<file path="src/rtl/logic_shift_unit.sv">
// logic_shift_unit
//   Sequenced 32-bit logic/shift execution stage.
//   - AND/OR/NOR/NOT complete in one cycle.
//   - SLL/SRL shift one bit per cycle, using OP2[4:0] as the shift amount.
//   - The result is registered and offered on a valid/ready handshake.
//
// Ports
//   CLK        system clock (rising edge)
//   RST        asynchronous, active-high reset
//   IN_VALID   request present on OPRN/OP1/OP2
//   IN_READY   unit can accept a request (IDLE)
//   OPRN       000 AND, 001 OR, 010 NOR, 011 NOT(OP1), 100 SLL, 101 SRL, 11x illegal
//   OP1        first operand / value to shift
//   OP2        second operand; OP2[4:0] is the shift amount for shifts
//   OUT_VALID  RESULT/ZERO valid (HOLD)
//   OUT_READY  consumer accepts the result
//   RESULT     registered result
//   ZERO       RESULT == 0
//
// state | meaning
// IDLE  | waiting for a request, IN_READY = 1
// SHIFT | iterative shift in progress, one bit per cycle
// HOLD  | result valid, waiting for OUT_READY
module logic_shift_unit #(
  parameter int DATA_WIDTH = 32
) (
  input  logic                  CLK,
  input  logic                  RST,
  input  logic                  IN_VALID,
  output logic                  IN_READY,
  input  logic [2:0]            OPRN,
  input  logic [DATA_WIDTH-1:0] OP1,
  input  logic [DATA_WIDTH-1:0] OP2,
  output logic                  OUT_VALID,
  input  logic                  OUT_READY,
  output logic [DATA_WIDTH-1:0] RESULT,
  output logic                  ZERO
);

  localparam logic [1:0] ST_IDLE  = 2'd0;
  localparam logic [1:0] ST_SHIFT = 2'd1;
  localparam logic [1:0] ST_HOLD  = 2'd2;

  localparam logic [2:0] OP_AND = 3'b000;
  localparam logic [2:0] OP_OR  = 3'b001;
  localparam logic [2:0] OP_NOR = 3'b010;
  localparam logic [2:0] OP_NOT = 3'b011;
  localparam logic [2:0] OP_SLL = 3'b100;
  localparam logic [2:0] OP_SRL = 3'b101;

  logic [1:0]            state_q, state_d;
  logic [DATA_WIDTH-1:0] result_q, result_d;
  logic [4:0]            cnt_q, cnt_d;
  logic                  dir_left_q, dir_left_d;

  // Gate primitive outputs
  logic [DATA_WIDTH-1:0] and_w, or_w, nor_w, not_w;
  logic [4:0]            shamt_w;

  assign and_w   = OP1 & OP2;
  assign or_w    = OP1 | OP2;
  assign nor_w   = ~(OP1 | OP2);
  assign not_w   = ~OP1;
  assign shamt_w = OP2[4:0];

  always_comb begin
    state_d    = state_q;
    result_d   = result_q;
    cnt_d      = cnt_q;
    dir_left_d = dir_left_q;
    case (state_q)
      ST_IDLE: begin
        if (IN_VALID) begin
          state_d = ST_HOLD;
          case (OPRN)
            OP_AND: result_d = and_w;
            OP_OR:  result_d = or_w;
            OP_NOR: result_d = nor_w;
            OP_NOT: result_d = not_w;
            OP_SLL, OP_SRL: begin
              result_d   = OP1;
              cnt_d      = shamt_w;
              dir_left_d = (OPRN == OP_SLL);
              // A zero shift amount completes immediately with OP1 unchanged
              if (shamt_w != 5'd0) state_d = ST_SHIFT;
            end
            default: result_d = '0;
          endcase
        end
      end
      ST_SHIFT: begin
        if (dir_left_q) result_d = {result_q[DATA_WIDTH-2:0], 1'b0};
        else            result_d = {1'b0, result_q[DATA_WIDTH-1:1]};
        cnt_d = cnt_q - 5'd1;
        if (cnt_q == 5'd1) state_d = ST_HOLD;
      end
      ST_HOLD: begin
        if (OUT_READY) state_d = ST_IDLE;
      end
      default: state_d = ST_IDLE;
    endcase
  end

  always_ff @(posedge CLK or posedge RST) begin
    if (RST) begin
      state_q    <= ST_IDLE;
      result_q   <= '0;
      cnt_q      <= 5'd0;
      dir_left_q <= 1'b0;
    end else begin
      state_q    <= state_d;
      result_q   <= result_d;
      cnt_q      <= cnt_d;
      dir_left_q <= dir_left_d;
    end
  end

  assign IN_READY  = (state_q == ST_IDLE);
  assign OUT_VALID = (state_q == ST_HOLD);
  assign RESULT    = result_q;
  assign ZERO      = (result_q == '0);

endmodule

</file>
<file path="config.mk">
export PLATFORM = asap7
export DESIGN_NAME = logic_shift_unit
export DESIGN_NICKNAME = d
export VERILOG_FILES = /design/src/rtl/logic_shift_unit.sv
export SDC_FILE = /design/constraint.sdc
export NUM_CORES = 1
export LEC_CHECK = 0
export BUFFER_PORTS_ARGS = -buffer_cell BUFx2_ASAP7_75t_R
export CORE_MARGIN = 0.75
export CORE_UTILIZATION = 35
export CORNER = WC
export CTS_BUF_LIST = BUFx8_ASAP7_75t_R
export CTS_CLUSTER_DIAMETER = 30
export DETAILED_ROUTE_END_ITERATION = 8
export GPL_TIMING_DRIVEN = 0
export HOLD_SLACK_MARGIN = 6.0
export PLACE_DENSITY_LB_ADDON = 0.3
export SYNTH_ARGS = -nofsm -noshare
export SYNTH_HDL_FRONTEND = slang
export SYNTH_SLANG_ARGS = --single-unit
</file>
<file path="constraint.sdc">
# times in ps, capacitances in fF
create_clock -name CLK -period 315 [get_ports CLK]
set_input_delay 0 -clock CLK [delete_from_list [all_inputs] [get_ports CLK]]
set_output_delay 0 -clock CLK [all_outputs]
set_load 2 [all_outputs]
</file>
Yosys cells after proc, flatten, opt, wreduce, memory -nomap -nowiden
Cells that the tools add are included.
- input bits: 71
- logic and storage cells: 44
- output and inout port bits: 35
- bits in registers: 40
- mux-type cells: 13
- bitwise operators: 4
- add/subtract/negate cells: 1
- equal/unequal tests: 12
- reductions and logical operators: 10
- operators by type and width (cell ; number):
    32-bit one-hot mux with 5 select lines ; 1
    32-bit two-way mux ; 2
    32-bit NOT ; 2
    32-bit one-hot mux with 2 select lines ; 1
    32-bit AND ; 1
    32-bit zero test ; 1
    32-bit bitwise OR ; 1
    2-bit two-way mux ; 5
    5-bit two-way mux ; 2
    5-bit one-hot mux with 2 select lines ; 1
    3-bit AND reduction ; 3
    3-bit by 2-bit == test with 1-bit output, second input constant ; 2
    3-bit == test, second input constant ; 2
    2-bit one-hot mux with 3 select lines ; 1
    5-bit by 1-bit == test with 1-bit output, second input constant ; 1
    5-bit nonzero test ; 1
    5-bit by 1-bit subtractor with 5-bit output, second input constant ; 1
    2-bit by 1-bit != test with 1-bit output, second input constant ; 2
    2-bit != test, second input constant ; 2
    3-bit by 1-bit == test with 1-bit output, second input constant ; 1
    3-bit zero test ; 1
    2-bit by 1-bit == test with 1-bit output, second input constant ; 1
    2-bit == test, second input constant ; 1
    2-bit zero test ; 1
    other kinds (3) ; 3

Longest topological paths before layout
Gate-level depths: netlist of the first run.
- depth in word-level cells: 5
- depth in mapped cells: 7
- depth with buffers taken out: 4

Worst setup path after synthesis of the first run
Ideal clock, no wire load.
- kind: reg-to-reg
- from: register state_q[1]
- to: register result_q[4] (netlist: RESULT[4])
- stages on the path, launching flop included: 6
- clock period less this slack: 350.4 ps
- path slack: -35.4 ps
- required time: 280.7 ps
- arrival: 316.1 ps
- buffers on the path: 1
- setup time: 34.3 ps
- cells stage by stage: DFFASRHQNx1 INVx2 AO21x1 BUFx2 INVx1 OA22x2
- cells in the longest elaborated chain, start to end: 3
- elaborated cells between the ends (all ways): 6
- those cells by class: 2 x eq/ne; 1 x mux; 3 x reduce/logical
- RTL lines (element ; line ; text):
    start, declared ; 51 ; logic [1:0] state_q, state_d;
    start signal, assigned ; 111 ; state_q <= state_d;
    2-bit by 1-bit == test with 1-bit output or 2-bit zero test (tied branches) ; 71 ; case (state_q)
    2-bit nonzero test (no source line) or 2-bit != test (tied branches) ; - ;
    2-bit AND reduction (no source line) ; - ;
    end signal, assigned ; 112 ; result_q <= result_d;
    end, declared ; 52 ; logic [DATA_WIDTH-1:0] result_q, result_d;
Parallel ways exist; a longest one is shown, timed or not.
A chain may end at the register's enable or synchronous reset.

Worst setup path after layout of the first run
- from: register result_q[12] (netlist: RESULT[12])
- to: output ZERO
- cells in the longest elaborated chain, start to end: 1
- RTL lines (element ; line ; text):
    32-bit zero test ; 121 ; assign ZERO = (result_q == '0);
    end, declared ; 37 ; output logic ZERO
No other way between the ends.

==> results.md, run 1 <==
* Shortest clock period the worst path allows after layout at 367 ps
* Mapped Avg Cell Area at 0.127 um^2
* Number of nets with antenna violations after detailed routing at 0
* Routed wire length per instance at 2.20 um
* Placeable Area at 170 um^2
* Gate count of the mapped netlist at 474
* H-tree depth reported by CTS at 2
* Tightest Pin Transition at 101 ps
* Number of register bits inferred by synthesis at 40
* Root buffer selected by CTS: BUFx8_ASAP7_75t_R
* Detailed-routed wire length on M3 at 846 um
* Global routing's busiest layer: M2
* Remaining global-route overflow at 0
* Synth Warn # at 1
* Launch instance of the worst min-delay path: OP1[20]
* Critical path peak fanout at 2
* Number of inserted diodes at 0
* Full die area at 214 um^2
* Source-to-sink clock delay at the later pin of the worst-skew pair at 71 ps
* Number of distinct library cells after synthesis at 36
* Critical path startpoint category: flop
* TritonCTS clock tree: built
* Via-to-Cell Ratio at 7.40
* Horizontal die dimension at 14.6 um
* Worst EP required at 315 ps
* Power per cell area at 12,500 nW/um^2
* Lkg Pwr at 862 nW
* Slew Limit Fails at 0
* Setup repair after global routing missed its margin: true
* Share of the synthesized area in the top cell type at 25.1%
* CP endpoint kind: output port
* Starting density of the core at 35.5%
* Fin. Hold Viols at 0
* Number of inserted filler cells in the final layout at 915
* Tightest slew margin relative to the limit at 68.5%
* Total negative slack for setup checks at -1505 ps
* Combined global-route utilization of all metal layers at 10.0%
* Type of the setup path with the least slack: reg2out
* Post-detailed-routing wire length at 1.77 mm
* Run status: finished, violations left
* Top area cells in the synthesized netlist: DFFASRHQNx1_ASAP7_75t_R, AOI221x1_ASAP7_75t_R, NAND2x1_ASAP7_75t_R
* Worst hold slack across all endpoints at 7.03 ps
* Peak supply drop at 3.98 mV
* Reg-to-reg critical path startpoint: state_q[0]
* Number of stages on the worst hold path at 4
* Buffer depth of the longest clock path at 2
* Final routed DRC violation total at 0
* Min setup slack post-route at -52.4 ps
* Worst hold path type: in2reg
* Reg2Reg Depth at 7
* Global routing usage on M4 at 3.57%
* Detailed Route Iter0 Violations at 189
* Proportion of layout cells with a drive suffix above 1 at 49.4%
* Clock transition at the registers of the reported paths at 27 ps
* Pin count of the biggest net entering global routing at 20
* Sink count of the clock tree at 40
* Fmax achieved at 2.72 GHz
* IO Port Bufs at 103
* Netlist area before placement at 60.4 um^2
* Total I/O pin count at 106
* Number of placement rows at 48
* Failing checks: setup timing
* Final HPWL DP at 1.30 mm
* Portion of the post-synthesis area used by sequential elements at 25.1%
* Total of max-cap violations at 0
* TritonRoute pass-1 iters at 5
* Length of routed M4 wiring at 211 um
* Vias after detailed routing at 5,946
* Area growth syn-to-layout at 36.1%
* Setup-violating endpoint count in the final report at 43
* TritonCTS Buffers at 5
* GR M3 Demand/Resource at 20.3%
* Cell taking the most area after synthesis: DFFASRHQNx1_ASAP7_75t_R
* Setup skew after layout at 3.81 ps
* M2 Usage GRT at 22.4%
* Placer Congestion at 0.547
* Endpoint, Worst Hold: RESULT[20]
* Nets@finish at 778
* Crit path arrival time at 367 ps
* Reg-to-reg setup timing slack at -50 ps
* Wire length of the first global-routing pass at 2.74 mm
* Vias in the first global route at 5,687
* Endpoint of the most critical register-to-register path: RESULT[25]
* M2 Wirelength at 638 um
* DIE HEIGHT at 14.6 um
* Final Cycle Share at 117%
[Yosys cell counts]
| master | instances |
|---|---|
| OR5x1_ASAP7_75t_R | 1 |
| AO32x1_ASAP7_75t_R | 6 |
| BUFx2_ASAP7_75t_R | 18 |
| AO22x1_ASAP7_75t_R | 1 |
| AOI211x1_ASAP7_75t_R | 2 |
| AND3x1_ASAP7_75t_R | 2 |
| OA22x2_ASAP7_75t_R | 10 |
| BUFx4f_ASAP7_75t_R | 4 |
| OA211x2_ASAP7_75t_R | 32 |
| INVx3_ASAP7_75t_R | 1 |
| INVx8_ASAP7_75t_R | 1 |
| OR4x1_ASAP7_75t_R | 1 |
| AND2x2_ASAP7_75t_R | 7 |
| NOR2x1_ASAP7_75t_R | 6 |
| AO221x1_ASAP7_75t_R | 7 |
| NAND2x1_ASAP7_75t_R | 58 |
| BUFx12f_ASAP7_75t_R | 4 |
| OA21x2_ASAP7_75t_R | 29 |
| BUFx3_ASAP7_75t_R | 11 |
| TIEHIx1_ASAP7_75t_R | 1 |
| AOI22x1_ASAP7_75t_R | 3 |
| AND5x1_ASAP7_75t_R | 4 |
| OAI22x1_ASAP7_75t_R | 26 |
| OR2x2_ASAP7_75t_R | 4 |
| AO21x1_ASAP7_75t_R | 43 |
| INVx2_ASAP7_75t_R | 2 |
| OAI21x1_ASAP7_75t_R | 4 |
| AOI21x1_ASAP7_75t_R | 8 |
| OR3x1_ASAP7_75t_R | 5 |
| AOI221x1_ASAP7_75t_R | 26 |
| DFFASRHQNx1_ASAP7_75t_R | 40 |
| BUFx6f_ASAP7_75t_R | 6 |
| AND4x1_ASAP7_75t_R | 8 |
| AND2x4_ASAP7_75t_R | 1 |
| INVx1_ASAP7_75t_R | 72 |
| AO221x2_ASAP7_75t_R | 20 |
[stage by stage]
step | std cells | area (um^2) | power (W) | setup slack (ps) | utilization (%)
after floorplan | 513 | 62.1 | 0.000683 | -34.1 | -
after global placement | 712 | 72.4 | 0.000816 | -67.1 | 42.6
after detailed placement | 714 | 72.9 | 0.000821 | -68.8 | 42.9
after CTS | 795 | 80.5 | 0.000989 | -48.5 | 47.3
after global routing | 804 | 82.3 | 0.00107 | -58.0 | 48.4
final | 804 | 82.3 | 0.00103 | -52.4 | 48.4
[per-layer routing]
layer | part of all wire (%) | vias to the layer above
M1 | - | 2176
M2 | 36 | 3227
M3 | 48 | 469
M4 | 12 | 74
M5 | 3.9 | 0
M6 | 0 | 0
M7 | 0 | -
[repair_timing]
| action | CTS | global route |
|---|---|---|
| hold buffers | 44 | 1 |
| setup buffers | 30 | 8 |
| endpoints found under the hold margin | 71 | 1 |
| gates cloned | 1 | 1 |
| endpoints found under the setup margin | 40 | 43 |
| pin swaps | 15 | 26 |
| resized for setup | 37 | 25 |
[where the power goes]
group / internal, W / switching (W)
combinational: 0.000361 / 0.000327
sequential: 0.000198 / 0.0000434
clock: 0.0000533 / 0.0000465
[cells by family (layout without fill, tap and decap cells)]
kind of cell / after synthesis / in the layout / share of synthesized area, %
AO/OA/AOI/OAI: 217 / 217 / 46.8
AND/OR/NAND/NOR: 97 / 97 / 14.6
other: 1 / 40 / 0.0724
flip-flops: 40 / 40 / 25.1
buffers and inverters: 119 / 314 / 13.5
[critical path, cell delays in order (launching register included)]
cell,delay (ps)
DFFASRHQNx1_ASAP7_75t_R,94
AND4x1_ASAP7_75t_R,49
AND5x1_ASAP7_75t_R,68
AND4x1_ASAP7_75t_R,53
BUFx3_ASAP7_75t_R,33
[registers in the layout (all words and copies together), names as in the netlist]
signal      flops
cnt_q           5
state_q         2
RESULT         32
dir_left_q      1
[layout by cell type, fill, tap and decap left out, types with 10 or more instances in the layout]
cell type,n
OA211x2_ASAP7_75t_R,32
DFFASRHQNx1_ASAP7_75t_R,40
AOI221x1_ASAP7_75t_R,26
OA22x2_ASAP7_75t_R,10
NAND2x1_ASAP7_75t_R,57
AO21x1_ASAP7_75t_R,42
AO221x2_ASAP7_75t_R,20
TIEHIx1_ASAP7_75t_R,40
BUFx6f_ASAP7_75t_R,16
OAI22x1_ASAP7_75t_R,26
INVx1_ASAP7_75t_R,70
BUFx2_ASAP7_75t_R,179
OA21x2_ASAP7_75t_R,29
BUFx3_ASAP7_75t_R,20
[worst max path at each step]
stage	startpoint	to	depth (start not counted)
finish	RESULT[12]	ZERO	4
global route	RESULT[12]	ZERO	4
CTS	RESULT[25]	ZERO	4
detailed placement	state_q[1]	RESULT[0]	5
global placement	state_q[1]	RESULT[0]	5
floorplan	state_q[1]	RESULT[5]	6
[layout make-up]
class / count / area, um^2 / share of cell area (%)
clock buffers: 6 / 1.05 / 1.28
well taps: 96 / 2.80 / 3.40
inverters: 76 / 3.53 / 4.29
multi-input cells: 314 / 37.4 / 45.4
clock inverters: 2 / 0.175 / 0.213
plain buffers: 41 / 4.81 / 5.85
flip-flops and latches: 40 / 15.2 / 18.4
tie cells: 40 / 1.75 / 2.13
repair buffers: 189 / 15.6 / 19.0
Power figures use the tool's default switching activity.
==> run 2: changes to the inputs <==
--- a/config.mk
+++ b/config.mk
@@ -14,7 +14,7 @@
 export DETAILED_ROUTE_END_ITERATION = 8
 export GPL_TIMING_DRIVEN = 0
 export HOLD_SLACK_MARGIN = 6.0
-export PLACE_DENSITY_LB_ADDON = 0.3
+export PLACE_DENSITY = 0.63
 export SYNTH_ARGS = -nofsm -noshare
 export SYNTH_HDL_FRONTEND = slang
 export SYNTH_SLANG_ARGS = --single-unit
==> constraint.sdc (replaced) <==
# times in ps, capacitances in fF
create_clock -name CLK -period 360 [get_ports CLK]
set_input_delay 0 -clock CLK [delete_from_list [all_inputs] [get_ports CLK]]
set_output_delay 0 -clock CLK [all_outputs]
set_load 2 [all_outputs]
==> run 2 against run 1 <==
The run still ends with setup timing unresolved; clock power fell by 17%; via count fell by 5.0%; non-clock buffer count fell by 40; die area did not move; first-iteration DRC count fell by 0.53%; worst hold slack got worse by 1.5 ps; flip-flop and latch count did not move; sequential power fell by 13%; design area fell by 6.0%.
==> results.md, run 2 (synthesis gave the netlist of run 1 again) <==
* Remaining global-route overflow at 0
* Placeable Area at 170 um^2
* DIE HEIGHT at 14.6 um
* Setup-violating endpoint count in the final report at 1
* Shortest clock period the worst path allows after layout at 362 ps
* Clock transition at the registers of the reported paths at 24 ps
* Wire length of the first global-routing pass at 2.54 mm
* IO Port Bufs at 103
* Failing checks: setup timing
* Number of inserted diodes at 0
* Setup skew after layout at 3.02 ps
* Power per cell area at 10,700 nW/um^2
* Starting density of the core at 35.5%
* Lkg Pwr at 755 nW
* Placed cell count at 714
* Area growth syn-to-layout at 27.9%
* Standard cell area after detailed placement at 72.9 um^2
* Setup repair after global routing missed its margin: true
* Total I/O pin count at 106
* Vias in the first global route at 5,205
* TritonRoute pass-1 iters at 4
* Root buffer selected by CTS: BUFx8_ASAP7_75t_R
* Top library cells by usage in the layout, fill and taps aside: BUFx2_ASAP7_75t_R, INVx1_ASAP7_75t_R, NAND2x1_ASAP7_75t_R
* Critical path startpoint category: flop
* Min setup slack post-route at -1.71 ps
* Nets@finish at 738
* Type of the setup path with the least slack: reg2out
* TritonCTS Buffers at 5
* Number of cells in the finished layout apart from fillers at 764
* Number of placement rows at 48
* Number of nets with antenna violations after detailed routing at 0
* Fin. Hold Viols at 0
* Worst hold path type: in2reg
* Fmax achieved at 2.76 GHz
* Source-to-sink clock delay at the later pin of the worst-skew pair at 69 ps
* Buffer depth of the longest clock path at 2
* Tightest slew margin relative to the limit at 69.3%
* TritonCTS clock tree: built
* Placer Congestion at 0.547
* Final HPWL DP at 1.28 mm
* Critical path peak fanout at 2
* Post-detailed-routing wire length at 1.64 mm
* Full die area at 214 um^2
* Horizontal die dimension at 14.6 um
* Final Cycle Share at 100%
* H-tree depth reported by CTS at 2
* Final Util at 45.4%
* Crit path arrival time at 362 ps
* Flip-flop count of the largest register, all copies and words added at 32
* Worst EP required at 360 ps
* Final routed DRC violation total at 0
* Via-to-Cell Ratio at 7.39
* Sink count of the clock tree at 40
* Detailed Route Iter0 Violations at 188
* Number of inserted filler cells in the final layout at 908
* Peak supply drop at 3.10 mV
* Commonest non-fill, non-tap cell in the layout: BUFx2_ASAP7_75t_R
* Run status: finished, violations left
* Total negative slack for setup checks at -1.71 ps
* Combined global-route utilization of all metal layers at 9.26%
* CP endpoint kind: output port
* Proportion of layout cells with a drive suffix above 1 at 46.0%
* Overall power at 0.000829 W
* Total of max-cap violations at 0
* Slew Limit Fails at 0
* Final standard cell area without fillers at 77.3 um^2
* Tightest Pin Transition at 98.3 ps
* Routed wire length per instance at 2.14 um
* Pin count of the biggest net entering global routing at 20
* Vias after detailed routing at 5,647
## run 2: per-layer routing
layer | track usage [%] | up-vias | wire length (um)
M1 | - | 2096 | -
M5 | 1.93 | 0 | 49
M4 | 2.11 | 63 | 161
M6 | 0 | 0 | 0
M3 | 18.0 | 381 | 768
M2 | 23.0 | 3107 | 659
M7 | 0 | - | 0
## run 2: power by group
| group | switching [W] | internal [W] |
|---|---|---|
| registers | 0.0000369 | 0.000173 |
| logic | 0.000269 | 0.000267 |
| clock network | 0.0000368 | 0.0000458 |
| total | 0.000342 | 0.000486 |
## run 2: path summary, 6_finish.rpt
path,startpoint,endpoint,slack (ps),cells after the start
setup / recovery,RESULT[12],ZERO,-2,4
hold / removal,OP2[20],RESULT[20],6,4
setup reg to reg,state_q[0],RESULT[27],1,7
hold reg to reg,cnt_q[4],cnt_q[4],88,1
max in group asynchronous,RST,cnt_q[3],280,6
min in group asynchronous,RST,RESULT[7],18,5
## run 2: metrics by stage
stage	hold WS (ps)	worst slack [ps]
6_report	5.57	-1.71
4_1_cts	6.10	0.632
3_5_place_dp	22.0	-36.4
5_1_grt	6.85	-7.36
3_3_place_gp	73.7	-36.3
2_1_floorplan	36.7	9.58
## run 2: timing repair
action | CTS | global route
setup buffers | 19 | 1
hold endpoints to repair | 34 | 1
pin swaps | 1 | 2
gates resized for setup | 4 | 5
hold buffers | 21 | 1
endpoints found under the setup margin | 33 | 29
## run 2: worst max-delay path, cell delays in order (launching register included)
cell and delay [ps]:
DFFASRHQNx1_ASAP7_75t_R 93, AND4x1_ASAP7_75t_R 48, AND5x1_ASAP7_75t_R 67, AND4x1_ASAP7_75t_R 52, BUFx3_ASAP7_75t_R 32
## run 2: layout make-up
| class | count | area [um^2] | share of cell area (%) |
|---|---|---|---|
| buffer | 43 | 4.67 | 6.04 |
| clock buffer | 6 | 1.05 | 1.36 |
| clock inverter | 2 | 0.131 | 0.170 |
| inverter | 76 | 3.51 | 4.55 |
| multi-input combinational | 314 | 37.1 | 48.0 |
| sequential | 40 | 15.2 | 19.6 |
| tap | 96 | 2.80 | 3.62 |
| tie | 40 | 1.75 | 2.26 |
| timing repair buffer | 147 | 11.1 | 14.4 |
